The PDK used here is ASAP7 with modified .lib files: the timing, capacitance and power values were changed, while the .lef, .gds and wire RC files are unchanged. All results below are for the modified .lib, and differ from what the original PDK gives.

`config.mk`:
```
export PLATFORM = asap7
export DESIGN_NAME = vec_tx_sequencer
export DESIGN_NICKNAME = d
export VERILOG_FILES = /design/src/rtl/copro_pkg.sv /design/src/rtl/vec_tx_sequencer_dist_acc.sv /design/src/rtl/vec_tx_sequencer.sv
export SDC_FILE = /design/constraint.sdc
export NUM_CORES = 1
export LEC_CHECK = 0
export ABC_AREA = 1
export ABC_CLOCK_PERIOD_IN_PS = 2220
export BC_NLDM_LIB_FILES = /design/modified/asap7sc7p5t_AO_RVT_FF_nldm_211120.lib /design/modified/asap7sc7p5t_INVBUF_RVT_FF_nldm_220122.lib /design/modified/asap7sc7p5t_OA_RVT_FF_nldm_211120.lib /design/modified/asap7sc7p5t_SIMPLE_RVT_FF_nldm_211120.lib /design/modified/asap7sc7p5t_SEQ_RVT_FF_nldm_220123.lib
export BUFFER_PORTS_ARGS = -buffer_cell BUFx2_ASAP7_75t_R
export CORE_UTILIZATION = 60
export CORNER = BC
export DETAILED_ROUTE_END_ITERATION = 7
export PLACE_DENSITY = 0.8
export SETUP_SLACK_MARGIN = 40.0
export SLEW_MARGIN = 20
export SYNTH_ARGS = -nofsm -noshare
export SYNTH_HDL_FRONTEND = slang
export SYNTH_SLANG_ARGS = --single-unit
```
`constraint.sdc`:
```
# times in ps, capacitances in fF
create_clock -name clk -period 2220 [get_ports clk]
set_input_delay 222 -clock clk [delete_from_list [all_inputs] [get_ports clk]]
set_output_delay 222 -clock clk [all_outputs]
set_load 1 [all_outputs]
```
`src/rtl/copro_pkg.sv`:
```
// Shared opcodes, transmit FSM state type and opcode classification helpers
// for the coprocessor execution/response path.
package copro_pkg;

    localparam logic [7:0] OP_IDLE = 8'd0;
    localparam logic [7:0] OP_WR_A = 8'd97;
    localparam logic [7:0] OP_WR_B = 8'd98;
    localparam logic [7:0] OP_RD_A = 8'd99;
    localparam logic [7:0] OP_RD_B = 8'd100;
    localparam logic [7:0] OP_SUM  = 8'd101;
    localparam logic [7:0] OP_AVG  = 8'd102;
    localparam logic [7:0] OP_MAN  = 8'd103;
    localparam logic [7:0] OP_EUC  = 8'd104;

    localparam int ACC_W_DEFAULT = 32;

    typedef enum logic [2:0] {
        ST_IDLE,
        ST_READ,
        ST_MEMWAIT,
        ST_LOAD,
        ST_SEND,
        ST_TXWAIT,
        ST_HOLD
    } tx_state_t;

    function automatic logic is_valid_op(input logic [7:0] o);
        return (o >= OP_RD_A) && (o <= OP_EUC);
    endfunction

    function automatic logic uses_a(input logic [7:0] o);
        return (o == OP_RD_A) || ((o >= OP_SUM) && (o <= OP_EUC));
    endfunction

    function automatic logic uses_b(input logic [7:0] o);
        return (o >= OP_RD_B) && (o <= OP_EUC);
    endfunction

    function automatic logic is_dist(input logic [7:0] o);
        return (o == OP_MAN) || (o == OP_EUC);
    endfunction

    // Per-element ops stream a response for every vector index.
    function automatic logic is_per_elem(input logic [7:0] o);
        return (o >= OP_RD_A) && (o <= OP_AVG);
    endfunction

endpackage

```
`src/rtl/vec_tx_sequencer_dist_acc.sv`:
```
// vec_dist_acc: Manhattan / squared-Euclidean distance accumulator.
// Difference, magnitude and square are combinational; only the sum is registered.
module vec_dist_acc
    import copro_pkg::*;
#(
    parameter int ACC_W = ACC_W_DEFAULT
) (
    input  logic             clk,
    input  logic             rst,
    input  logic             i_clear,
    input  logic             i_acc_en,
    input  logic             i_mode_euc,
    input  logic [7:0]       i_a,
    input  logic [7:0]       i_b,
    output logic [ACC_W-1:0] o_acc
);

    logic signed [16:0] w_diff;
    logic signed [33:0] w_sq;
    logic [7:0]         w_abs;
    logic [ACC_W-1:0]   w_term;
    logic [ACC_W-1:0]   r_acc;

    assign w_diff = $signed({9'b0, i_a}) - $signed({9'b0, i_b});
    assign w_sq   = w_diff * w_diff;
    assign w_abs  = (i_a >= i_b) ? (i_a - i_b) : (i_b - i_a);
    assign w_term = i_mode_euc ? ACC_W'(w_sq) : ACC_W'(w_abs);

    // Wraps modulo 2^ACC_W for very long vectors.
    always_ff @(posedge clk or posedge rst) begin
        if (rst) begin
            r_acc <= '0;
        end else if (i_clear) begin
            r_acc <= '0;
        end else if (i_acc_en) begin
            r_acc <= r_acc + w_term;
        end
    end

    assign o_acc = r_acc;

endmodule

```
`src/rtl/vec_tx_sequencer.sv`:
```
// Executes a decoded vector op, streams result bytes to the UART and pulses op_finished.
// Define COPRO_TX_HEADER_EN to send the latched opcode as a header byte first.
module vec_tx_sequencer
    import copro_pkg::*;
#(
    parameter int VEC_LEN = 1024,
    parameter int ADDR_W  = $clog2(VEC_LEN),
    parameter int ACC_W   = ACC_W_DEFAULT
) (
    input  logic              clk,
    input  logic              rst,
    input  logic [7:0]        op,
    output logic [ADDR_W-1:0] mem_addr,
    output logic              rd_en_a,
    output logic              rd_en_b,
    input  logic [7:0]        dout_a,
    input  logic [7:0]        dout_b,
    output logic [7:0]        tx_data,
    output logic              tx_start,
    input  logic              tx_busy,
    output logic              op_finished
);

    tx_state_t         r_state;
    tx_state_t         w_next;
    logic [7:0]        r_op;
    logic [ADDR_W-1:0] r_idx;
    logic [31:0]       r_buf;
    logic [2:0]        r_cnt;
    logic              r_first;
    logic              r_dist_last;
`ifdef COPRO_TX_HEADER_EN
    logic              r_hdr_pending;
`endif

    logic              w_last;
    logic              w_acc_clr;
    logic              w_acc_en;
    logic              w_idx_inc;
    logic [8:0]        w_sum;
    logic [ACC_W-1:0]  w_acc;

    assign w_last   = (r_idx == ADDR_W'(VEC_LEN - 1));
    assign w_sum    = {1'b0, dout_a} + {1'b0, dout_b};
    assign mem_addr = r_idx;
    assign tx_data  = r_buf[31:24];

    vec_dist_acc #(.ACC_W(ACC_W)) u_acc (
        .clk        (clk),
        .rst        (rst),
        .i_clear    (w_acc_clr),
        .i_acc_en   (w_acc_en),
        .i_mode_euc (r_op == OP_EUC),
        .i_a        (dout_a),
        .i_b        (dout_b),
        .o_acc      (w_acc)
    );

    always_ff @(posedge clk or posedge rst) begin
        if (rst) begin
            r_state <= ST_IDLE;
        end else begin
            r_state <= w_next;
        end
    end

    always_comb begin
        w_next      = r_state;
        rd_en_a     = 1'b0;
        rd_en_b     = 1'b0;
        tx_start    = 1'b0;
        op_finished = 1'b0;
        w_acc_clr   = 1'b0;
        w_acc_en    = 1'b0;
        w_idx_inc   = 1'b0;
        case (r_state)
            ST_IDLE: begin
                if (is_valid_op(op)) begin
                    w_acc_clr = 1'b1;
`ifdef COPRO_TX_HEADER_EN
                    w_next = ST_SEND;
`else
                    w_next = ST_READ;
`endif
                end
            end
            ST_READ: begin
                rd_en_a = uses_a(r_op);
                rd_en_b = uses_b(r_op);
                w_next  = ST_MEMWAIT;
            end
            ST_MEMWAIT: w_next = ST_LOAD;
            ST_LOAD: begin
                // The last distance element takes an extra LOAD cycle so the
                // registered sum includes it before being copied to the buffer.
                if (is_dist(r_op)) begin
                    if (!w_last) begin
                        w_acc_en = 1'b1;
                        w_next   = ST_READ;
                    end else if (!r_dist_last) begin
                        w_acc_en = 1'b1;
                    end else begin
                        w_next = ST_SEND;
                    end
                end else begin
                    w_next = ST_SEND;
                end
            end
            ST_SEND: begin
                if (!tx_busy) begin
                    tx_start = 1'b1;
                    w_next   = ST_TXWAIT;
                end
            end
            ST_TXWAIT: begin
                if (!r_first && !tx_busy) begin
                    if (r_cnt != 3'd0) begin
                        w_next = ST_SEND;
                    end
`ifdef COPRO_TX_HEADER_EN
                    else if (r_hdr_pending) begin
                        w_next = ST_READ;
                    end
`endif
                    else if (is_per_elem(r_op) && !w_last) begin
                        w_idx_inc = 1'b1;
                        w_next    = ST_READ;
                    end else begin
                        op_finished = 1'b1;
                        w_next      = ST_HOLD;
                    end
                end
            end
            ST_HOLD: begin
                if (!is_valid_op(op)) begin
                    w_next = ST_IDLE;
                end
            end
            default: w_next = ST_IDLE;
        endcase
    end

    always_ff @(posedge clk or posedge rst) begin
        if (rst) begin
            r_op          <= OP_IDLE;
            r_idx         <= '0;
            r_buf         <= '0;
            r_cnt         <= '0;
            r_first       <= 1'b0;
            r_dist_last   <= 1'b0;
`ifdef COPRO_TX_HEADER_EN
            r_hdr_pending <= 1'b0;
`endif
        end else begin
            case (r_state)
                ST_IDLE: begin
                    if (is_valid_op(op)) begin
                        r_op        <= op;
                        r_idx       <= '0;
                        r_dist_last <= 1'b0;
`ifdef COPRO_TX_HEADER_EN
                        r_buf         <= {op, 24'b0};
                        r_cnt         <= 3'd1;
                        r_hdr_pending <= 1'b1;
`endif
                    end
                end
                ST_LOAD: begin
                    if (is_dist(r_op)) begin
                        if (!w_last) begin
                            r_idx <= r_idx + 1'b1;
                        end else if (!r_dist_last) begin
                            r_dist_last <= 1'b1;
                        end else begin
                            r_buf <= 32'(w_acc);
                            r_cnt <= 3'd4;
                        end
                    end else begin
                        case (r_op)
                            OP_RD_A: begin
                                r_buf <= {dout_a, 24'b0};
                                r_cnt <= 3'd1;
                            end
                            OP_RD_B: begin
                                r_buf <= {dout_b, 24'b0};
                                r_cnt <= 3'd1;
                            end
                            OP_SUM: begin
                                r_buf <= {7'b0, w_sum, 16'b0};
                                r_cnt <= 3'd2;
                            end
                            default: begin
                                r_buf <= {w_sum[8:1], 24'b0};
                                r_cnt <= 3'd1;
                            end
                        endcase
                    end
                end
                ST_SEND: begin
                    if (tx_start) begin
                        r_buf   <= r_buf << 8;
                        r_cnt   <= r_cnt - 3'd1;
                        r_first <= 1'b1;
                    end
                end
                ST_TXWAIT: begin
                    r_first <= 1'b0;
                    if (w_idx_inc) begin
                        r_idx <= r_idx + 1'b1;
                    end
`ifdef COPRO_TX_HEADER_EN
                    if (w_next == ST_READ) begin
                        r_hdr_pending <= 1'b0;
                    end
`endif
                end
                default: ;
            endcase
        end
    end

endmodule
```
`asap7_excerpts/config.mk`:
```
# Excerpt of asap7/config.mk
# The design's config.mk overrides what is set with ?=.
export DONT_USE_CELLS          = *x1p*_ASAP7* *xp*_ASAP7*
export DONT_USE_CELLS          += SDF* ICG*
export MIN_ROUTING_LAYER       ?= M2
export MIN_CLK_ROUTING_LAYER   ?= M4
export MAX_ROUTING_LAYER       ?= M7
```
`asap7_excerpts/tech.lef`:
```
# Excerpt of asap7/lef/asap7_tech_1x_201209.lef
LAYER M1
  TYPE ROUTING ;
  DIRECTION VERTICAL ;
  PITCH 0.036 ;
  WIDTH 0.018 ;
END M1
LAYER M2
  TYPE ROUTING ;
  DIRECTION HORIZONTAL ;
  WIDTH 0.018 ;
  PITCH 0.045 0.036 ;
END M2
LAYER M3
  TYPE ROUTING ;
  DIRECTION VERTICAL ;
  PITCH 0.036 ;
  WIDTH 0.018 ;
END M3
LAYER M4
  TYPE ROUTING ;
  DIRECTION HORIZONTAL ;
  PITCH 0.048 ;
  WIDTH 0.024 ;
END M4
LAYER M5
  TYPE ROUTING ;
  DIRECTION VERTICAL ;
  PITCH 0.048 ;
  WIDTH 0.024 ;
END M5
LAYER M6
  TYPE ROUTING ;
  DIRECTION HORIZONTAL ;
  PITCH 0.064 ;
  WIDTH 0.032 ;
END M6
LAYER M7
  TYPE ROUTING ;
  DIRECTION VERTICAL ;
  PITCH 0.064 ;
  WIDTH 0.032 ;
  TYPE ROUTING ;
  DIRECTION VERTICAL ;
END M7
# Excerpt of asap7/lef/asap7sc7p5t_28_R_1x_220121a.lef
SITE asap7sc7p5t
  CLASS CORE ;
  SIZE 0.054 BY 0.270 ;
END asap7sc7p5t
```
`asap7_excerpts/setRC.tcl`:
```
# Excerpt of asap7/setRC.tcl
# Resistance in kohm and capacitance in fF, per um of wire. Final timing uses extracted values instead.
set_layer_rc -layer M2 -resistance 4.62311E-02 -capacitance 1.84542E-01
set_layer_rc -layer M3 -resistance 3.63251E-02 -capacitance 1.53955E-01
set_layer_rc -layer M4 -resistance 2.03083E-02 -capacitance 1.89434E-01
set_layer_rc -layer M5 -resistance 1.93005E-02 -capacitance 1.71593E-01
set_layer_rc -layer M6 -resistance 1.18619E-02 -capacitance 1.76146E-01
set_layer_rc -layer M7 -resistance 1.25311E-02 -capacitance 1.47030E-01
set_wire_rc -signal -resistance 3.23151E-02 -capacitance 1.73323E-01
set_wire_rc -clock -resistance 5.13971E-02 -capacitance 1.44549E-01
```
`asap7_excerpts/modified/cells.lib`:
```
/* Modified .lib (not the original ASAP7 values) */
/* An excerpt, not the whole library; the values are the modified ones that the flow read. Cells:
   for some kinds of gate, the type with the most total area after synthesis of the first run. It
   also covers part of the worst setup path after layout of the first run. Some of that path's arcs
   have their delay table, with only the index points near the path's slews and loads. Of an arc's
   conditions, only those that set its delay on the path are kept. Further tables are examples, with
   their first few index points only. Units and nominal conditions, the same in each file, are given
   once. Other cells, attributes and tables are omitted. */
/* /design/modified/asap7sc7p5t_AO_RVT_FF_nldm_211120.lib (modified) */
library (asap7sc7p5t_AO_RVT_FF_nldm_211120) {
  delay_model : table_lookup;
  capacitive_load_unit (1,ff);
  leakage_power_unit : "1pW";
  time_unit : "1ps";
  voltage_unit : "1V";
  nom_voltage : 0.77;
  lu_table_template (delay_template_7x7_x1) {
    variable_1 : input_net_transition;
    variable_2 : total_output_net_capacitance;
  }
  power_lut_template (power_template_7x7_x1) {
    variable_1 : input_transition_time;
    variable_2 : total_output_net_capacitance;
  }
  cell (AO21x1_ASAP7_75t_R) {
    area : 0.08748;
    leakage_power () {
      value : 59.0509;
    }
    pin (Y) {
      direction : output;
      function : "(A1 * A2) + (B)";
      max_capacitance : 46.08;
      internal_power () {
        related_pin : "B";
        when : "(!A1 * !A2)";
        rise_power (power_template_7x7_x1) {
          index_1 ("5, 10");
          index_2 ("0.72, 1.44");
          values ( \
            "0.0934222, 0.0978173", \
            "0.0889365, 0.092553" \
          );
        }
      }
    }
    pin (A1) {
      direction : input;
      capacitance : 0.558007;
      rise_capacitance : 0.558007;
      fall_capacitance : 0.550437;
    }
    pin (A2) {
      direction : input;
      capacitance : 0.570756;
      rise_capacitance : 0.570756;
      fall_capacitance : 0.570601;
    }
    pin (B) {
      direction : input;
      capacitance : 0.571017;
      rise_capacitance : 0.564136;
      fall_capacitance : 0.571017;
    }
  }
  cell (AOI21x1_ASAP7_75t_R) {
    area : 0.11664;
    pin (Y) {
      direction : output;
      function : "(!A1 * !B) + (!A2 * !B)";
      max_capacitance : 23.04;
      timing () {
        related_pin : "A1";
        timing_sense : negative_unate;
        timing_type : combinational;
        cell_rise (delay_template_7x7_x1) {
          index_1 ("5, 10");
          index_2 ("2.88, 5.76");
          values ( \
            "10.5959, 16.7291", \
            "11.5333, 17.7022" \
          );
        }
      }
    }
    pin (A1) {
      direction : input;
      capacitance : 1.11581;
      rise_capacitance : 1.10095;
      fall_capacitance : 1.11581;
    }
    pin (A2) {
      direction : input;
      capacitance : 0.980793;
      rise_capacitance : 0.979956;
      fall_capacitance : 0.980793;
    }
    pin (B) {
      direction : input;
      capacitance : 1.11746;
      rise_capacitance : 1.11746;
      fall_capacitance : 1.11522;
    }
  }
}
/* /design/modified/asap7sc7p5t_INVBUF_RVT_FF_nldm_220122.lib (modified) */
library (asap7sc7p5t_INVBUF_RVT_FF_nldm_211120) {
  lu_table_template (delay_template_7x7_x1) {
    variable_1 : input_net_transition;
    variable_2 : total_output_net_capacitance;
  }
  cell (BUFx2_ASAP7_75t_R) {
    area : 0.0729;
    leakage_power () {
      value : 57.4059;
    }
    pin (Y) {
      direction : output;
      function : "A";
      max_capacitance : 92.16;
      timing () {
        related_pin : "A";
        timing_sense : positive_unate;
        timing_type : combinational;
        cell_fall (delay_template_7x7_x1) {
          index_1 ("5, 10");
          index_2 ("1.44, 2.88, 5.76");
          values ( \
            "16.6099, 19.3508, 24.082", \
            "18.6409, 21.3839, 26.0788" \
          );
        }
      }
    }
    pin (A) {
      direction : input;
      capacitance : 0.559731;
      rise_capacitance : 0.559731;
      fall_capacitance : 0.559405;
    }
  }
  cell (INVx1_ASAP7_75t_R) {
    area : 0.04374;
    leakage_power () {
      value : 30.0069;
    }
    pin (Y) {
      direction : output;
      function : "!A";
      max_capacitance : 46.08;
      timing () {
        related_pin : "A";
        timing_sense : negative_unate;
        timing_type : combinational;
        cell_fall (delay_template_7x7_x1) {
          index_1 ("10, 20, 40, 80, 160");
          index_2 ("1.44, 2.88");
          values ( \
            "10.9527, 15.6902", \
            "14.0211, 19.8153", \
            "17.963, 25.7981", \
            "22.8045, 33.149", \
            "28.4348, 42.3148" \
          );
        }
      }
    }
    pin (A) {
      direction : input;
      capacitance : 0.533298;
      rise_capacitance : 0.533269;
      fall_capacitance : 0.533298;
    }
  }
}
/* /design/modified/asap7sc7p5t_OA_RVT_FF_nldm_211120.lib (modified) */
library (asap7sc7p5t_OA_RVT_FF_nldm_211120) {
  lu_table_template (delay_template_7x7_x1) {
    variable_1 : input_net_transition;
    variable_2 : total_output_net_capacitance;
  }
  cell (OAI21x1_ASAP7_75t_R) {
    area : 0.11664;
    leakage_power () {
      value : 49.4503;
    }
    pin (Y) {
      direction : output;
      function : "(!A1 * !A2) + (!B)";
      max_capacitance : 46.08;
      timing () {
        related_pin : "B";
        timing_sense : negative_unate;
        timing_type : combinational;
        when : "(!A1 * A2)";
        cell_rise (delay_template_7x7_x1) {
          index_1 ("20, 40");
          index_2 ("1.44, 2.88");
          values ( \
            "9.84437, 12.842", \
            "13.0245, 17.1135" \
          );
        }
      }
    }
    pin (A1) {
      direction : input;
      capacitance : 0.991368;
      rise_capacitance : 0.991368;
      fall_capacitance : 0.979936;
    }
    pin (A2) {
      direction : input;
      capacitance : 0.863136;
      rise_capacitance : 0.862088;
      fall_capacitance : 0.863136;
    }
    pin (B) {
      direction : input;
      capacitance : 1.10311;
      rise_capacitance : 1.10262;
      fall_capacitance : 1.10311;
    }
  }
}
/* /design/modified/asap7sc7p5t_SIMPLE_RVT_FF_nldm_211120.lib (modified) */
library (asap7sc7p5t_SIMPLE_RVT_FF_nldm_250407) {
  lu_table_template (delay_template_7x7) {
    variable_1 : input_net_transition;
    variable_2 : total_output_net_capacitance;
  }
  power_lut_template (power_template_7x7) {
    variable_1 : input_transition_time;
    variable_2 : total_output_net_capacitance;
  }
  cell (AND3x1_ASAP7_75t_R) {
    area : 0.08748;
    cell_leakage_power : 30.9515;
    leakage_power () {
      value : 30.9515;
    }
    pin (Y) {
      direction : output;
      function : "(A * B * C)";
      max_capacitance : 46.08;
      timing () {
        related_pin : "C";
        timing_sense : positive_unate;
        timing_type : combinational;
        cell_rise (delay_template_7x7) {
          index_1 ("10, 20");
          index_2 ("1.44, 2.88, 5.76");
          values ( \
            "22.8528, 27.842, 36.7926", \
            "24.205, 29.2076, 38.1748" \
          );
        }
      }
    }
    pin (A) {
      direction : input;
      capacitance : 0.757854;
      rise_capacitance : 0.75681;
      fall_capacitance : 0.757854;
    }
    pin (B) {
      direction : input;
      capacitance : 0.710439;
      rise_capacitance : 0.710439;
      fall_capacitance : 0.69748;
    }
    pin (C) {
      direction : input;
      capacitance : 0.748684;
      rise_capacitance : 0.748684;
      fall_capacitance : 0.734834;
    }
  }
  cell (FAx1_ASAP7_75t_R) {
    area : 0.20412;
    cell_leakage_power : 98.8924;
    leakage_power () {
      value : 98.8924;
    }
    pin (CON) {
      direction : output;
      function : "(!A * !B) + (!A * !CI) + (!B * !CI)";
      max_capacitance : 46.08;
      timing () {
        related_pin : "CI";
        timing_sense : negative_unate;
        timing_type : combinational;
        when : "(!A * B)";
        cell_rise (delay_template_7x7) {
          index_1 ("10, 20");
          index_2 ("1.44, 2.88, 5.76");
          values ( \
            "25.2021, 35.4204, 55.4973", \
            "29.3081, 39.537, 59.6872" \
          );
        }
      }
    }
    pin (SN) {
      direction : output;
      function : "(A * B * !CI) + (A * !B * CI) + (!A * B * CI) + (!A * !B * !CI)";
      max_capacitance : 46.08;
    }
    pin (A) {
      direction : input;
      capacitance : 2.12501;
      rise_capacitance : 2.12501;
      fall_capacitance : 2.12306;
    }
    pin (B) {
      direction : input;
      capacitance : 2.33166;
      rise_capacitance : 2.32826;
      fall_capacitance : 2.33166;
    }
    pin (CI) {
      direction : input;
      capacitance : 1.71734;
      rise_capacitance : 1.715;
      fall_capacitance : 1.71734;
    }
  }
  cell (NAND2x1_ASAP7_75t_R) {
    area : 0.08748;
    cell_leakage_power : 58.4182;
    leakage_power () {
      value : 58.4182;
    }
    pin (Y) {
      direction : output;
      function : "(!A) + (!B)";
      max_capacitance : 46.08;
      timing () {
        related_pin : "B";
        timing_sense : negative_unate;
        timing_type : combinational;
        cell_rise (delay_template_7x7) {
          index_1 ("10, 20, 40");
          index_2 ("1.44, 2.88, 5.76");
          values ( \
            "9.22224, 12.9179, 20.1154", \
            "11.9412, 16.0563, 23.2671", \
            "15.8007, 21.203, 29.6544" \
          );
        }
      }
    }
    pin (A) {
      direction : input;
      capacitance : 1.02503;
      rise_capacitance : 1.02503;
      fall_capacitance : 0.993044;
    }
    pin (B) {
      direction : input;
      capacitance : 1.02652;
      rise_capacitance : 1.02499;
      fall_capacitance : 1.02652;
    }
  }
  cell (NOR2x1_ASAP7_75t_R) {
    area : 0.08748;
    cell_leakage_power : 27.9825;
    leakage_power () {
      value : 27.9825;
    }
    pin (Y) {
      direction : output;
      function : "(!A * !B)";
      max_capacitance : 46.08;
      timing () {
        related_pin : "A";
        timing_sense : negative_unate;
        timing_type : combinational;
        cell_fall (delay_template_7x7) {
          index_1 ("20, 40, 80");
          index_2 ("1.44, 2.88");
          values ( \
            "12.1391, 15.702", \
            "15.687, 20.3173", \
            "20.3891, 26.5025" \
          );
        }
      }
      internal_power () {
        related_pin : "B";
        rise_power (power_template_7x7) {
          index_1 ("5, 10");
          index_2 ("0.72, 1.44");
          values ( \
            "0.611916, 0.626057", \
            "0.596193, 0.607921" \
          );
        }
      }
    }
    pin (A) {
      direction : input;
      capacitance : 1.04586;
      rise_capacitance : 1.01064;
      fall_capacitance : 1.04586;
    }
    pin (B) {
      direction : input;
      capacitance : 1.06002;
      rise_capacitance : 1.06002;
      fall_capacitance : 1.05814;
    }
  }
  cell (OR2x2_ASAP7_75t_R) {
    area : 0.08748;
    cell_leakage_power : 106.799;
    leakage_power () {
      value : 106.799;
    }
    pin (Y) {
      direction : output;
      function : "(A) + (B)";
      max_capacitance : 92.16;
      timing () {
        related_pin : "A";
        timing_sense : positive_unate;
        timing_type : combinational;
        cell_rise (delay_template_7x7) {
          index_1 ("5, 10");
          index_2 ("1.44, 2.88, 5.76");
          values ( \
            "12.5697, 14.6423, 18.2962", \
            "13.9431, 16.0104, 19.671" \
          );
        }
      }
    }
    pin (A) {
      direction : input;
      capacitance : 0.545413;
      rise_capacitance : 0.533435;
      fall_capacitance : 0.545413;
    }
    pin (B) {
      direction : input;
      capacitance : 0.54344;
      rise_capacitance : 0.54344;
      fall_capacitance : 0.542897;
    }
  }
  cell (TIEHIx1_ASAP7_75t_R) {
    area : 0.04374;
    cell_leakage_power : 0.423775;
    leakage_power () {
      value : 0.423775;
    }
    pin (H) {
      direction : output;
      function : "1";
    }
  }
  cell (XOR2x2_ASAP7_75t_R) {
    area : 0.16038;
    cell_leakage_power : 77.2828;
    leakage_power () {
      value : 77.2828;
    }
    pin (Y) {
      direction : output;
      function : "(A * !B) + (!A * B)";
      max_capacitance : 92.16;
      timing () {
        related_pin : "A";
        timing_sense : non_unate;
        timing_type : combinational;
        cell_rise (delay_template_7x7) {
          index_1 ("5, 10");
          index_2 ("1.44, 2.88");
          values ( \
            "33.094, 36.7978", \
            "35.1961, 38.9058" \
          );
        }
      }
    }
    pin (A) {
      direction : input;
      capacitance : 1.12528;
      rise_capacitance : 1.03815;
      fall_capacitance : 1.12528;
    }
    pin (B) {
      direction : input;
      capacitance : 1.22237;
      rise_capacitance : 1.22237;
      fall_capacitance : 1.21498;
    }
  }
}
/* /design/modified/asap7sc7p5t_SEQ_RVT_FF_nldm_220123.lib (modified) */
library (asap7sc7p5t_SEQ_RVT_FF_nldm_220123) {
  lu_table_template (delay_template_7x7) {
    variable_1 : input_net_transition;
    variable_2 : total_output_net_capacitance;
  }
  power_lut_template (passive_power_template_7x1) {
    variable_1 : input_transition_time;
  }
  cell (DFFASRHQNx1_ASAP7_75t_R) {
    area : 0.37908;
    leakage_power () {
      value : 173.511;
    }
    pin (QN) {
      direction : output;
      function : "IQN";
      max_capacitance : 46.08;
      timing () {
        related_pin : "CLK";
        timing_sense : non_unate;
        timing_type : rising_edge;
        cell_rise (delay_template_7x7) {
          index_1 ("5, 10, 20");
          index_2 ("0.72, 1.44, 2.88");
          values ( \
            "54.3075, 59.4994, 68.0689", \
            "56.5347, 61.7415, 70.3151", \
            "60.5152, 65.7225, 74.2954" \
          );
        }
      }
    }
    pin (CLK) {
      direction : input;
      capacitance : 0.437742;
      rise_capacitance : 0.437742;
      fall_capacitance : 0.437573;
      internal_power () {
        when : "(!D * !RESETN * !SETN * !QN)";
        rise_power (passive_power_template_7x1) {
          index_1 ("5, 10, 20");
          values ( \
            "0.224115, 0.220872, 0.217731" \
          );
        }
      }
    }
    pin (D) {
      direction : input;
      capacitance : 0.542383;
      rise_capacitance : 0.542383;
      fall_capacitance : 0.539845;
    }
    pin (RESETN) {
      direction : input;
      capacitance : 0.698531;
      rise_capacitance : 0.698531;
      fall_capacitance : 0.696264;
    }
    pin (SETN) {
      direction : input;
      capacitance : 1.01308;
      rise_capacitance : 1.01104;
      fall_capacitance : 1.01308;
    }
    ff (IQN,IQNN) {
      clear : "!SETN";
      clocked_on : "CLK";
      next_state : "!D";
      preset : "!RESETN";
    }
  }
}
```
Results with the modified .lib:
; ---- After elaboration in Yosys (flattened, before gate mapping)
; Index checks and enable logic that the tools add are counted.
[totals]
output_inout_bits = 22
reg_bits = 90
[classes]
multipliers = 1
muxes = 54
n_addsub = 7
eq_ne = 24
order_cmp = 8
n_reduce_logical = 24
[ops]
columns = operator, count
row1 = $mux 32, 7
row2 = $pmux 32 s3, 1
row3 = $pmux 32 s2, 1
row4 = $eq 8x7->1 const B, 5
row5 = $mux 10, 4
row6 = $mux 3, 12
row7 = $add 32x32->32, 1
row8 = $ge 8x7->1 const B, 4
row9 = $pmux 10 s3, 1
row10 = $le 8x7->1 const B, 3
row11 = $mux 1, 22
row12 = $pmux 3 s7, 1
row13 = $mul 9x9->18, 1
row14 = $ne 2x2->1 const B, 9
row15 = $sub 8x8->8, 2
row16 = $add 10x1->10 const B, 1
row17 = $eq 10x10->1 const B, 1
row18 = $reduce_and 5->1, 2
row19 = $add 8x8->9, 1
row20 = $eq 3x3->1 const B, 3
row21 = $sub 8x8->9, 1
row22 = $ge 8x8->1, 1
row23 = $mux 8, 1
row24 = $reduce_and 4->1, 2
row25 = 15 further kinds, 31

; ---- Logic depth before layout (Yosys ltp)
; Gate-level depths: netlist of the first run.
[depth]
word_depth = 9
depth_mapped = 43

; ---- By module
; From an unflattened synthesis of the first run, not the netlist that was laid out.
[unflattened]
cells_unflattened = 1339
hier_area_um2 = 156.531
[by_module_without_submodules]
columns = module, area_each_um2, seq_area_each_um2, cells_per_inst, instances
row1 = vec_dist_acc, 85.206, 12.131, 766, 1
row2 = vec_tx_sequencer, 71.325, 21.987, 573, 1

; ---- Worst setup path after synthesis of the first run
; OpenSTA, ideal clock, no wires.
[synth_path]
path_kind = input to register
from = input dout_b[1]
to = register u_acc.r_acc[15], in the netlist u_acc.o_acc[15]
path_stages = 34
setup_slack_ps = 1074.2
arrival_ps = 1121.2
cell_sequence = INVx2 FAx1 INVx1 OAI21x1 AOI21x1 AOI21x1 INVx1 NAND2x1 NAND2x1 INVx2 NOR2x1 XOR2x2 XOR2x2 FAx1 INVx1 FAx1 INVx1 FAx1 INVx1 FAx1 FAx1 FAx1 INVx1 AOI21x1 OA21x2 AND3x1 NOR2x1 INVx1 NOR2x1 AO221x1 AO31x2 AOI21x1 XNOR2x2 OAI22x1
[synth_via]
elab_chain_cells = 6
[synth_rtl]
columns = item, line_no
row1 = from (decl), vec_tx_sequencer.sv:17  ; input logic [7:0] dout_b,
row2 = $sub 8x8->9 (tied with other cells), vec_tx_sequencer_dist_acc.sv:24  ; assign w_diff = $signed({9'b0, i_a}) - $signed({9'b0, i_b});
row3 = $mul 9x9->18 or $mux 8 (tied branches), "vec_tx_sequencer_dist_acc.sv:25, vec_tx_sequencer_dist_acc.sv:26"
row4 = $mux 32 (*), vec_tx_sequencer_dist_acc.sv:27  ; assign w_term = i_mode_euc ? ACC_W'(w_sq) : ACC_W'(w_abs);
row5 = $add 32x32->32 (*), vec_tx_sequencer_dist_acc.sv:36  ; r_acc <= r_acc + w_term;
row6 = $mux 32 (*), vec_tx_sequencer_dist_acc.sv:35  ; end else if (i_acc_en) begin
row7 = $mux 32 (*), vec_tx_sequencer_dist_acc.sv:33  ; end else if (i_clear) begin
row8 = to (signal assigned), vec_tx_sequencer_dist_acc.sv:36
row9 = to (decl), vec_tx_sequencer_dist_acc.sv:22  ; logic [ACC_W-1:0] r_acc;
; Every way passes the cells marked *; elsewhere a longest branch is shown, timed or not. The select of a mux whose other input is x is not followed.
; A chain may end at the register's enable or synchronous reset.

; ---- Worst setup path after layout of the first run
[layout_path]
from = input dout_a[0]
to = register u_acc.r_acc[23], in the netlist u_acc.o_acc[23]
[layout_via]
elab_chain_cells = 6
[layout_rtl]
columns = item, line_no
row1 = from (decl), vec_tx_sequencer.sv:16  ; input logic [7:0] dout_a,
row2 = $sub 8x8->9 (tied with other cells), vec_tx_sequencer_dist_acc.sv:24
row3 = $mul 9x9->18 or $mux 8 (tied branches), "vec_tx_sequencer_dist_acc.sv:25, vec_tx_sequencer_dist_acc.sv:26"
row4 = $mux 32 (*), vec_tx_sequencer_dist_acc.sv:27
row5 = $add 32x32->32 (*), vec_tx_sequencer_dist_acc.sv:36
row6 = $mux 32 (*), vec_tx_sequencer_dist_acc.sv:35
row7 = $mux 32 (*), vec_tx_sequencer_dist_acc.sv:33
; Marks and branches as above.

; ---- The excerpt's cells in the synthesized netlist of the first run
[synth_cell_usage]
columns = lib_cell, count, area_um2
row1 = DFFASRHQNx1, 90, 34.117
row2 = NOR2x1, 182, 15.921
row3 = AO21x1, 113, 9.885
row4 = INVx1, 223, 9.754
row5 = FAx1, 47, 9.594
row6 = NAND2x1, 93, 8.136
row7 = AOI21x1, 65, 7.582
row8 = OAI21x1, 43, 5.016
row9 = XOR2x2, 29, 4.651
row10 = AND3x1, 48, 4.199
row11 = BUFx2, 33, 2.406
row12 = OR2x2, 9, 0.787
row13 = TIEHIx1, 1, 0.044
row14 = other types (35), 246, 29.554
row15 = total, 1222, 141.645

; ---- Slew, load and delay along the final worst setup path of the first run
; With extracted wires. A load is pins plus wire; the timer also models wire resistance, so a delay can differ from the table's value at that load.
[layout_path_start]
path_kind = input to register
port_arrival_ps = 222.0
[layout_arcs]
columns = lib_cell, pins, edge_in_out, input_wire_delay_ps, input_transition_ps, output_load_fF, arc_delay_ps
row1 = BUFx2, A to Y, fall to fall, 0.0, 0.1, 4.24, 19.3
row2 = INVx1, A to Y, fall to rise, 0.6, 18.0, 1.61, 15.9
row3 = NAND2x1, B to Y, rise to fall, 0.1, 19.7, 2.92, 12.8
row4 = FAx1, CI to CON, fall to rise, 0.2, 17.2, 1.72, 30.1
row5 = INVx1, A to Y, rise to fall, 0.1, 51.1, 1.99, 22.5
row6 = OAI21x1, B to Y, fall to rise, 0.1, 29.4, 2.21, 13.2
row7 = AOI21x1, A2 to Y, rise to fall, 0.2, 22.4, 3.42, 12.1
row8 = AOI21x1, A2 to Y, fall to rise, 0.3, 17.9, 1.93, 11.3
row9 = INVx1, A to Y, rise to fall, 0.3, 14.9, 2.24, 15.3
row10 = AOI21x1, A2 to Y, fall to rise, 0.2, 20.4, 20.14, 46.3
row11 = INVx2, A to Y, rise to fall, 4.8, 108.5, 18.10, 65.0
row12 = NOR2x1, B to Y, fall to rise, 6.4, 105.3, 1.30, 18.7
row13 = [15 not listed], n/a, n/a, n/a, n/a, n/a, n/a
row14 = NAND2x1, B to Y, fall to rise, 0.1, 15.2, 2.08, 12.3
row15 = AND3x1, C to Y, rise to rise, 0.2, 19.4, 2.92, 29.2
row16 = NOR2x1, B to Y, rise to fall, 0.2, 25.3, 2.37, 14.1
row17 = INVx1, A to Y, fall to rise, 0.1, 16.8, 2.11, 17.4
row18 = NOR2x1, A to Y, rise to fall, 0.1, 23.2, 1.77, 13.5
row19 = AO221x1, B2 to Y, fall to fall, 0.2, 15.2, 1.03, 19.4
row20 = AO31x2, B to Y, fall to fall, 0.1, 8.6, 2.64, 14.4
row21 = AOI21x1, A1 to Y, fall to rise, 0.3, 8.6, 3.58, 12.6
row22 = OAI21x1, A2 to Y, rise to fall, 0.3, 22.0, 3.32, 15.4
row23 = NAND2x1, B to Y, fall to rise, 0.1, 22.1, 2.95, 16.7
row24 = OAI21x1, A2 to Y, rise to fall, 0.1, 38.6, 1.19, 12.1
row25 = AOI21x1, B to Y, fall to rise, 0.1, 33.0, 0.69, 11.1
[layout_path_end]
arrival_ps = 1278.3
t_required_ps = 2263.4
setup_slack_ps = 985.0

Results with the modified .lib:
==> impl_metrics.tcl, run 1 <==
set metrics [dict create \
    crit_path_frequent_cell "INVx1" \
    route.m3.wl_mm 1.386 \
    clk_latency_ps 62 \
    finalCriticalPeriod_ps 1235 \
    synth_cell_types 48 \
    final_common_cell "INVx1" \
    synth_comb_area_leader "simple AND/OR/NAND/NOR gates" \
    rows 56 \
    drive_gt1_share_pct 18.45 \
    yosysSeqAreaShare_pct 24.09 \
    yosys_most_used_dff "DFFASRHQNx1" \
    path_class "in -> reg" \
    cts.sinks 90 \
    clk_pin_slew_ps 25 \
    post-route-period-util_pct 55.63 \
    die_w_microns 17.36 \
    vias 10430 \
    post_synth_xor_area_fraction_pct 4.303 \
    m4_length_microns 326 \
    ir_drop_mv 2.077 \
    max_freq_mhz 809.7 \
    ys_ff_latch 90 \
    vias_per_cell 7.186 \
    skew_ps 4.931 \
    yosysTopAreaCellShare_pct 24.09 \
    drt-initial-drc-count 351 \
    crit_path_start "dout_a[0]" \
    wire_per_inst_microns 1.899 \
    p_per_area_nw_per_um2 3285 \
    gp_congestion 0.5865 \
    area_growth_pct 6.958 \
    worst_slack_ps 985.0 \
    ys.warnings.count 1 \
    worstSetupEndpointType "flop" \
    path_max_fanout 20 \
    critPathArrivalTime_ps 1278 \
    num-nets-final 1408 \
    grt_pass1_vias 9579 \
    async_flop_share_pct 100.0 \
    cts_hold_buffers 0 \
    filler_cell_count 1288 \
    hold_violations 0 \
    ant_nets 0 \
    dpl.hpwl_mm 2.266 \
    cts_made_buffers 9 \
    diodes 0 \
    core_area_sq_um 231.9 \
    portBuffers 48 \
    drv_cap 0 \
    htree_levels 3 \
    synth_area_sq_um 141.6 \
    status "finished, final reports clean" \
    drv_slew 0 \
    preCtsSetupSlack_ps 923.6 \
    min-delay-start "u_acc.o_acc[6]" \
    initial_utilization_pct 61.09 \
    synth_top_area_cell "DFFASRHQNx1" \
    finalSetupViolations 0 \
    post-cts-setup-buffer-count 0 \
    leakagePower_uw 0.06003 \
    slowest_stage "FAx1" \
    grt_pass1_wl_mm 4.497 \
    relSlewSlack_pct 28.24 \
    synth-compound-area-share_pct 26.62 \
    die_y_microns 17.36 \
    die_area_sq_um 301.5 \
    yosys.area_share.simple_pct 27.14 \
    grt_max_degree 70 \
    drt-pass1-iter-count 6 \
    cts_tree "built" \
    hold_path.class "reg -> reg" \
    r2r_start "r_op[6]" \
    wl_m2_microns 992 \
    drc 0 \
    final_cell_mix "222 x INVx1, 182 x NOR2x1, 113 x AO21x1" \
    cts.repair.resized 0 \
    fin_cells 1451 \
    drt-total-wl_mm 2.756 \
    clk_path_buf_depth 2 \
    rsz0062_at_grt "no" \
    max_slew.worst_pin.slew_ps 229.6 \
    required_ps 2263 \
    tns_ps 0 \
    cts_root_buf "BUFx4" \
    synthCells 1222 \
    syn_avg_cell_area_sq_um 0.1159 \
    hold_depth 1 \
    grt-ovfl-total 0 \
    synthTopCellsByArea "DFFASRHQNx1 24%, NOR2x1 11%, AO21x1 7.0%, INVx1 6.9%, FAx1 6.8%" \
    grt_usage_pct 11.22 \
    crit_path_start_kind "input port" \
    reg2reg_depth 25 \
    dpl.cell_count 1435 \
    ioPinCount 49 \
    max_stage_delay_ps 117 \
    synthAdderAreaFrac_pct 7.422 \
]
power breakdown:
group          total (uW)  switching [uW]  leakage (uW)  internal [uW]
Clock                34.1            22.1       0.00111           12.0
Combinational         405             258        0.0500            147
Sequential           58.4            13.9       0.00895           44.5
Yosys cell counts (2+ instances only):
| cell | instances |
|---|---|
| DFFASRHQNx1 | 90 |
| AND2x4 | 2 |
| XNOR2x2 | 9 |
| INVx1 | 223 |
| OA21x2 | 30 |
| BUFx6f | 3 |
| AO22x1 | 13 |
| OR4x1 | 6 |
| AO31x2 | 2 |
| NOR2x1 | 182 |
| OAI22x1 | 11 |
| OR3x1 | 2 |
| OAI21x1 | 43 |
| OA211x2 | 15 |
| INVx2 | 12 |
| NAND3x1 | 8 |
| BUFx2 | 33 |
| OR5x1 | 3 |
| AOI22x1 | 6 |
| AOI211x1 | 5 |
| MAJx2 | 7 |
| AND4x1 | 6 |
| XOR2x2 | 29 |
| NAND2x1 | 93 |
| AO32x1 | 16 |
| AND3x1 | 48 |
| AO221x1 | 19 |
| AND2x2 | 28 |
| AO21x1 | 113 |
| INVx8 | 2 |
| FAx1 | 47 |
| NOR2x2 | 5 |
| AOI21x1 | 65 |
| NAND2x2 | 14 |
| OR2x2 | 9 |
| AND5x1 | 3 |
| INVx3 | 9 |
metal layers:
metal	up-vias	share of wire [%]	GRT usage [%]
M1	3997	-	-
M2	5748	36	27.29
M3	632	50	23.00
M4	48	12	2.608
M5	2	1.7	1.799
M6	0	0.11	0
M7	-	0	0
logic make-up after synthesis:
logic type                 after synthesis
AOI/OAI and AO/OA                      340
xor gates and xnor gates                38
adders and majority gates               54
buffers and inverters                  286
DFF                                     90
other                                    1
and+or+nand+nor                        413
registers in the layout (all words and copies together), names as in the netlist:
register     count
r_dist_last      1
mem_addr        10
r_buf           32
r_op             8
r_cnt            3
r_state          3
u_acc.o_acc     32
r_first          1
critical path: cells and delay by family:
kind                       cells  cell delay, ps
adders and majority gates      7             408
and+or+nand+nor                7             117
xor gates and xnor gates       2              82
AOI/OAI and AO/OA             11             180
buffers and inverters         10             251
metrics by stage:
stage | cell area [sq um] | power (uW) | utilization (%) | hold slack (ps)
6_report | 151.5 | 497.7 | 65.34 | 50.83
5_1_grt | 151.5 | 522.5 | 65.34 | 52.36
2_1_floorplan | 145.5 | 429.6 | - | 49.18
4_1_cts | 151.5 | 498.2 | 65.34 | 51.09
3_5_place_dp | 149.4 | 464.6 | 64.41 | 51.08
3_3_place_gp | 149.4 | 460.1 | 64.41 | 50.20
final timing paths:
path | slack [ps] | endpoint
setup / recovery | 985 | u_acc.o_acc[23]
hold / removal | 51 | u_acc.o_acc[6]
setup reg to reg | 1540 | u_acc.o_acc[18]
hold reg to reg | 51 | u_acc.o_acc[6]
max in group asynchronous | 1927 | r_buf[8]
min in group asynchronous | 161 | r_buf[30]
cell type report:
class	instances	area, sq um	share of cell area (%)
sequential	90	34.12	22.52
clock inverter	6	1.050	0.6929
inverter	248	11.61	7.660
multi-input combinational	845	92.76	61.23
clock buffer	10	1.094	0.7218
timing repair buffer	50	3.674	2.425
tap	112	3.266	2.156
tie	90	3.937	2.598
Power figures use the tool's default switching activity.
==> inputs of run 2 (changes only) <==
- ABC_CLOCK_PERIOD_IN_PS: 2220 -> 1220
- clock period: 2220 -> 1220 ps (I/O delays scaled with it)
Results with the modified .lib:
==> run 2 against run 1 <==
  * Combinational power grew 83%
  * Cell count grew 0.14%
  * Die area unchanged
  * Clock power rose by 84%
  * Via count up 2.8%
  * Routed wire length rose by 1.3%
  * Sequential cell count unchanged
  * Total power up 83%
  * Highest routed layer is now M7
  * Sequential power grew 82%
  * Clock skew increased by 0.97 ps
==> impl_metrics.tcl, run 2 (synthesized netlist as in run 1, its figures left out) <==
set metrics [dict create \
    clk_latency_ps 63 \
    die_area_sq_um 301.5 \
    area_growth_pct 6.855 \
    ioPinCount 49 \
    grt_pass1_wl_mm 4.573 \
    tns_ps 0 \
    skew_ps 5.903 \
    r2r_setup_slack_ps 549 \
    final_common_cell "INVx1" \
    drt-pass1-iter-count 4 \
    cts_root_buf "BUFx4" \
    filler_cell_count 1301 \
    grt_usage_pct 11.38 \
    power.total_uw 910.8 \
    die_w_microns 17.36 \
    cts.repair.resized 0 \
    relSlewSlack_pct 29.83 \
    drv_cap 0 \
    grt_pass1_vias 9537 \
    final_cell_mix "222 x INVx1, 182 x NOR2x1, 113 x AO21x1" \
    drc 0 \
    grt-ovfl-total 0 \
    max_freq_mhz 976.1 \
    hold_path.class "reg -> reg" \
    wire_per_inst_microns 1.922 \
    slowest_stage "FAx1" \
    portBuffers 48 \
    required_ps 1264 \
    num-nets-final 1410 \
    ir_drop_mv 3.477 \
    worstSetupEndpointType "flop" \
    die_y_microns 17.36 \
    vias 10720 \
    post-cts-setup-buffer-count 0 \
    initial_utilization_pct 61.09 \
    leakagePower_uw 0.06013 \
    drive_gt1_share_pct 18.57 \
    clk_pin_slew_ps 25 \
    cts.sinks 90 \
    max_slew.worst_pin.slew_ps 224.6 \
    status "finished, final reports clean" \
    path_max_fanout 20 \
    dpl_cell_area_sq_um 149.5 \
    finalCriticalPeriod_ps 1024 \
    max_stage_delay_ps 61 \
    post-route-util_pct 65.27 \
    cts_tree "built" \
    p_per_area_nw_per_um2 6017 \
    core_area_sq_um 231.9 \
    drt-total-wl_mm 2.793 \
    comb_power_share_pct 81.5 \
    internal_power_uw 371.8 \
    cts_made_buffers 9 \
    ant_nets 0 \
    netSwitchingPower_uw 538.9 \
    gp_congestion 0.5988 \
    pwr-share-seq_pct 11.6 \
    post-route-period-util_pct 83.97 \
    rows 56 \
    drt-initial-drc-count 279 \
    dpl.hpwl_mm 2.306 \
    worst_slack_ps 195.5 \
    p_sw_share_pct 59.17 \
    hold_violations 0 \
    vias_per_cell 7.381 \
    finalSetupViolations 0 \
    post-route-cell-area_sq_um 151.4 \
    preCtsSetupSlack_ps 134.2 \
    clk_path_buf_depth 2 \
    rsz0062_at_grt "no" \
    grt_max_degree 59 \
    critPathArrivalTime_ps 1069 \
    path_class "in -> reg" \
    clkPwrFrac_pct 6.9 \
    htree_levels 3 \
    crit_path_start_kind "input port" \
    diodes 0 \
    cts_hold_buffers 0 \
    drv_slew 0 \
]
## run 2: cell count changes in the layout (fill, tap and decap cells not counted), sizes merged
cell,change
BUF,+2
CKINVDC,-2
INV,+2
## run 2: critical path, delay by kind of cell
family	cells	cell delay [ps]
buffers and inverters	12	274
AOI/OAI and AO/OA	12	194
adders and majority gates	7	295
xor gates and xnor gates	2	80
and+or+nand+nor	5	87
## run 2: layer usage
metal	routed length (microns)	up-vias	global-route usage, %	part of all wire (%)
M7	3	-	0	0.11
M6	0	2	0	0
M5	47	2	1.785	1.7
M4	339	48	1.725	12
M3	1404	717	23.42	50
M2	998	5954	28.44	36
M1	-	4001	-	-
## run 2: final timing paths
| check | startpoint | cells past startpoint | to |
|---|---|---|---|
| setup / recovery | dout_b[1] | 38 | u_acc.o_acc[23] |
| hold / removal | u_acc.o_acc[1] | 1 | u_acc.o_acc[1] |
| setup reg to reg | r_op[6] | 25 | u_acc.o_acc[18] |
| hold reg to reg | u_acc.o_acc[1] | 1 | u_acc.o_acc[1] |
| max in group asynchronous | rst | 3 | r_buf[4] |
| min in group asynchronous | rst | 2 | mem_addr[2] |
## run 2: cell type report
class | instances | area (sq um) | area share, %
tap | 112 | 3.266 | 2.158
multi-input combinational | 845 | 92.76 | 61.29
inverter | 248 | 11.61 | 7.668
clock inverter | 6 | 0.7290 | 0.4816
clock buffer | 10 | 1.094 | 0.7225
tie | 90 | 3.937 | 2.601
sequential | 90 | 34.12 | 22.54
timing repair buffer | 52 | 3.849 | 2.543
## run 2: power groups by stage
stage / Clock (uW) / Combinational, uW / Sequential, uW
2_1_floorplan: 0 / 677 / 104
3_3_place_gp: 0 / 734 / 107
3_5_place_dp: 0 / 741 / 108
4_1_cts: 62.8 / 742 / 106
5_1_grt: 66.0 / 782 / 108
6_report: 62.7 / 742 / 106
## run 2: metrics by stage
stage | hold WS [ps] | instances
after floorplan | 49.18 | 1311
after global placement | 50.14 | 1437
after detailed placement | 50.99 | 1437
after CTS | 50.94 | 1453
after global routing | 53.47 | 1453
final | 51.05 | 1453
==> inputs of run 3 (changes only) <==
- ABC_AREA: 1 -> 0
- ABC_CLOCK_PERIOD_IN_PS: 1220 -> 950
- clock period: 1220 -> 950 ps (I/O delays scaled with it)
Results with the modified .lib:
==> run 3 against run 2 <==
  * Synthesized area increased by 4.1%
  * First-iteration DRC count decreased by 10%
  * Die area increased by 3.7%
  * Clock-buffer cell count decreased by 1
  * Via count increased by 12%
  * Worst hold slack got worse by 9.5 ps
  * Routed wire length increased by 17%
  * Synthesized cell count decreased by 2.9%
  * Setup slack got worse by 160 ps
  * Cell count increased by 7.1%
==> impl_metrics.tcl, run 3 <==
set metrics [dict create \
    core_area_sq_um 240.2 \
    hold_violations 0 \
    synth_top_area_cell "DFFASRHQNx1" \
    wire_per_inst_microns 2.101 \
    final_common_cell "BUFx3" \
    post-route-period-util_pct 96.55 \
    grt_max_degree 56 \
    rows 57 \
    htree_levels 3 \
    synth-compound-area-share_pct 25.08 \
    clk_latency_ps 63 \
    required_ps 995 \
    path_max_fanout 5 \
    worst-path-stages 33 \
    drv_cap 0 \
    crit_path_frequent_cell "FAx1" \
    use_m4_pct 2.498 \
    grt_pass1_vias 10660 \
    synth_comb_area_leader "compound AO/OA/AOI/OAI gates" \
    filler_cell_count 1233 \
    grt.busiest_layer "M2" \
    status "finished, final reports clean" \
    cts_hold_buffers 0 \
    ys_ff_latch 90 \
    area_growth_pct 15.61 \
    r2r_setup_slack_ps 268 \
    grt_usage_pct 12.31 \
    crit_path_start "dout_b[0]" \
    grt_pass1_wl_mm 5.214 \
    clk_pin_slew_ps 27 \
    dpl.cell_count 1521 \
    ys.warnings.count 1 \
    die_w_microns 17.68 \
    critPathArrivalTime_ps 962 \
    yosys.area_share.simple_pct 24.49 \
    synthTopCellsByArea "DFFASRHQNx1 23%, FAx1 6.5%, XNOR2x2 6.3%, AO21x1 5.0%, OR3x1 4.9%" \
    finalCriticalPeriod_ps 917.2 \
    rsz0062_at_grt "yes" \
    grt-ovfl-total 0 \
    cts_tree "built" \
    drt-initial-drc-count 251 \
    drt-total-wl_mm 3.269 \
    path_class "in -> reg" \
    yosys_most_used_dff "DFFASRHQNx1" \
    cts.sinks 90 \
    reg2reg_depth 22 \
    synthCells 1187 \
    ant_nets 0 \
    post_synth_xor_area_fraction_pct 9.211 \
    final_cell_mix "165 x BUFx3, 131 x INVx1, 90 x DFFASRHQNx1, 90 x TIEHIx1" \
    diodes 0 \
    slowest_stage "FAx1" \
    max_slew.worst_pin.slew_ps 231.2 \
    num-nets-final 1511 \
    max_stage_delay_ps 51 \
    synthAdderAreaFrac_pct 9.617 \
    skew_ps 5.203 \
    hold_path.class "in -> async" \
    die_y_microns 17.68 \
    r2r-end "u_acc.o_acc[20]" \
    max_freq_mhz 1090 \
    yosysSeqAreaShare_pct 23.13 \
    vias 11990 \
    syn_avg_cell_area_sq_um 0.1243 \
    grt_util_m2_pct 29.05 \
    cts_root_buf "BUFx4" \
    finalSetupViolations 0 \
    portBuffers 48 \
    drc 0 \
    yosysTopAreaCellShare_pct 23.13 \
    initial_utilization_pct 61.42 \
    cp_num_buf_inv 9 \
    drive_gt1_share_pct 38.77 \
    vias_per_cell 7.702 \
    gr-usage-m3_pct 26.19 \
    synth_area_sq_um 147.5 \
    synth_cell_types 54 \
    dpl.hpwl_mm 2.605 \
    clk_path_buf_depth 2 \
    drt-pass1-iter-count 4 \
    drv_slew 0 \
    synth_most_common_cell "INVx1" \
    crit_path_start_kind "input port" \
    cts_made_buffers 9 \
    worstSetupEndpointType "flop" \
    relSlewSlack_pct 27.74 \
    cp_top_family "adder cells" \
    gp_congestion 0.6146 \
    critical_path.endpoint "u_acc.o_acc[18]" \
    fin_cells 1556 \
    async_flop_share_pct 100.0 \
    ioPinCount 49 \
    r2r_start "r_op[1]" \
    yosys-top-cells-count "136 x INVx1, 90 x DFFASRHQNx1, 84 x AO21x1, 83 x OR3x1, 68 x AND3x1" \
    die_area_sq_um 312.6 \
]
[run 3: timing repair]
action / CTS / global route
pin swaps: 22 / 28
setup buffers: 12 / 6
endpoints found under the setup margin: 19 / 17
resized for setup: 16 / 5
hold endpoints to repair: 0 / 0
cloned: 0 / 1
[run 3: cell families (layout without fill, tap and decap cells)]
family                   Yosys count  count (layout)
buffers and inverters            215             380
adder cells (fa/ha/maj)           82              82
other                              1              90
XOR/XNOR                          84              84
AO/OA/AOI/OAI                    322             322
AND/OR/NAND/NOR                  393             394
flip-flops                        90              90
[run 3: worst min path at each step]
stage                    from         to  slack [ps]  cells after the start
floorplan           r_buf[18]  r_buf[18]          48                      1
finish                    rst  r_buf[31]          42                      2
global route            op[3]    r_op[3]          43                      2
CTS                     op[3]    r_op[3]          45                      2
detailed placement   r_buf[5]   r_buf[5]          51                      1
global placement     r_buf[5]   r_buf[5]          50                      1
[run 3: final cells by class]
cell class	instances	area (sq um)	area share [%]
repair buffers	221	19.36	11.35
flip-flops and latches	90	34.12	20.01
well taps	114	3.324	1.949
clock inverters	7	0.8602	0.5044
clock buffers	9	0.9185	0.5386
tie cells	90	3.937	2.308
inverters	143	6.663	3.907
multi-input cells	882	101.4	59.43
[run 3: stage by stage]
stage | setup TNS [ps] | instance area, sq um | hold WS, ps | utilization [%] | worst slack (ps)
floorplan | -3140 | 151.9 | 48.41 | - | -167.3
global placement | -1136 | 166.4 | 50.12 | 69.28 | -81.15
detailed placement | -1362 | 166.4 | 50.63 | 69.28 | -92.14
CTS | 0 | 169.6 | 44.83 | 70.63 | 30.39
global route | 0 | 170.5 | 43.24 | 71.01 | 5.678
finish | 0 | 170.5 | 41.53 | 71.01 | 32.76
[run 3: metal layers]
metal	share of wire, %	vias up	wire (microns)
M1	-	4398	-
M2	33	6564	1072
M3	53	937	1719
M4	13	84	410
M5	2.0	2	66
M6	0	0	0
M7	0	-	0
Power of run 3 is not shown: default switching activity piles up to over one toggle a cycle in this logic, so the estimate is an artifact.
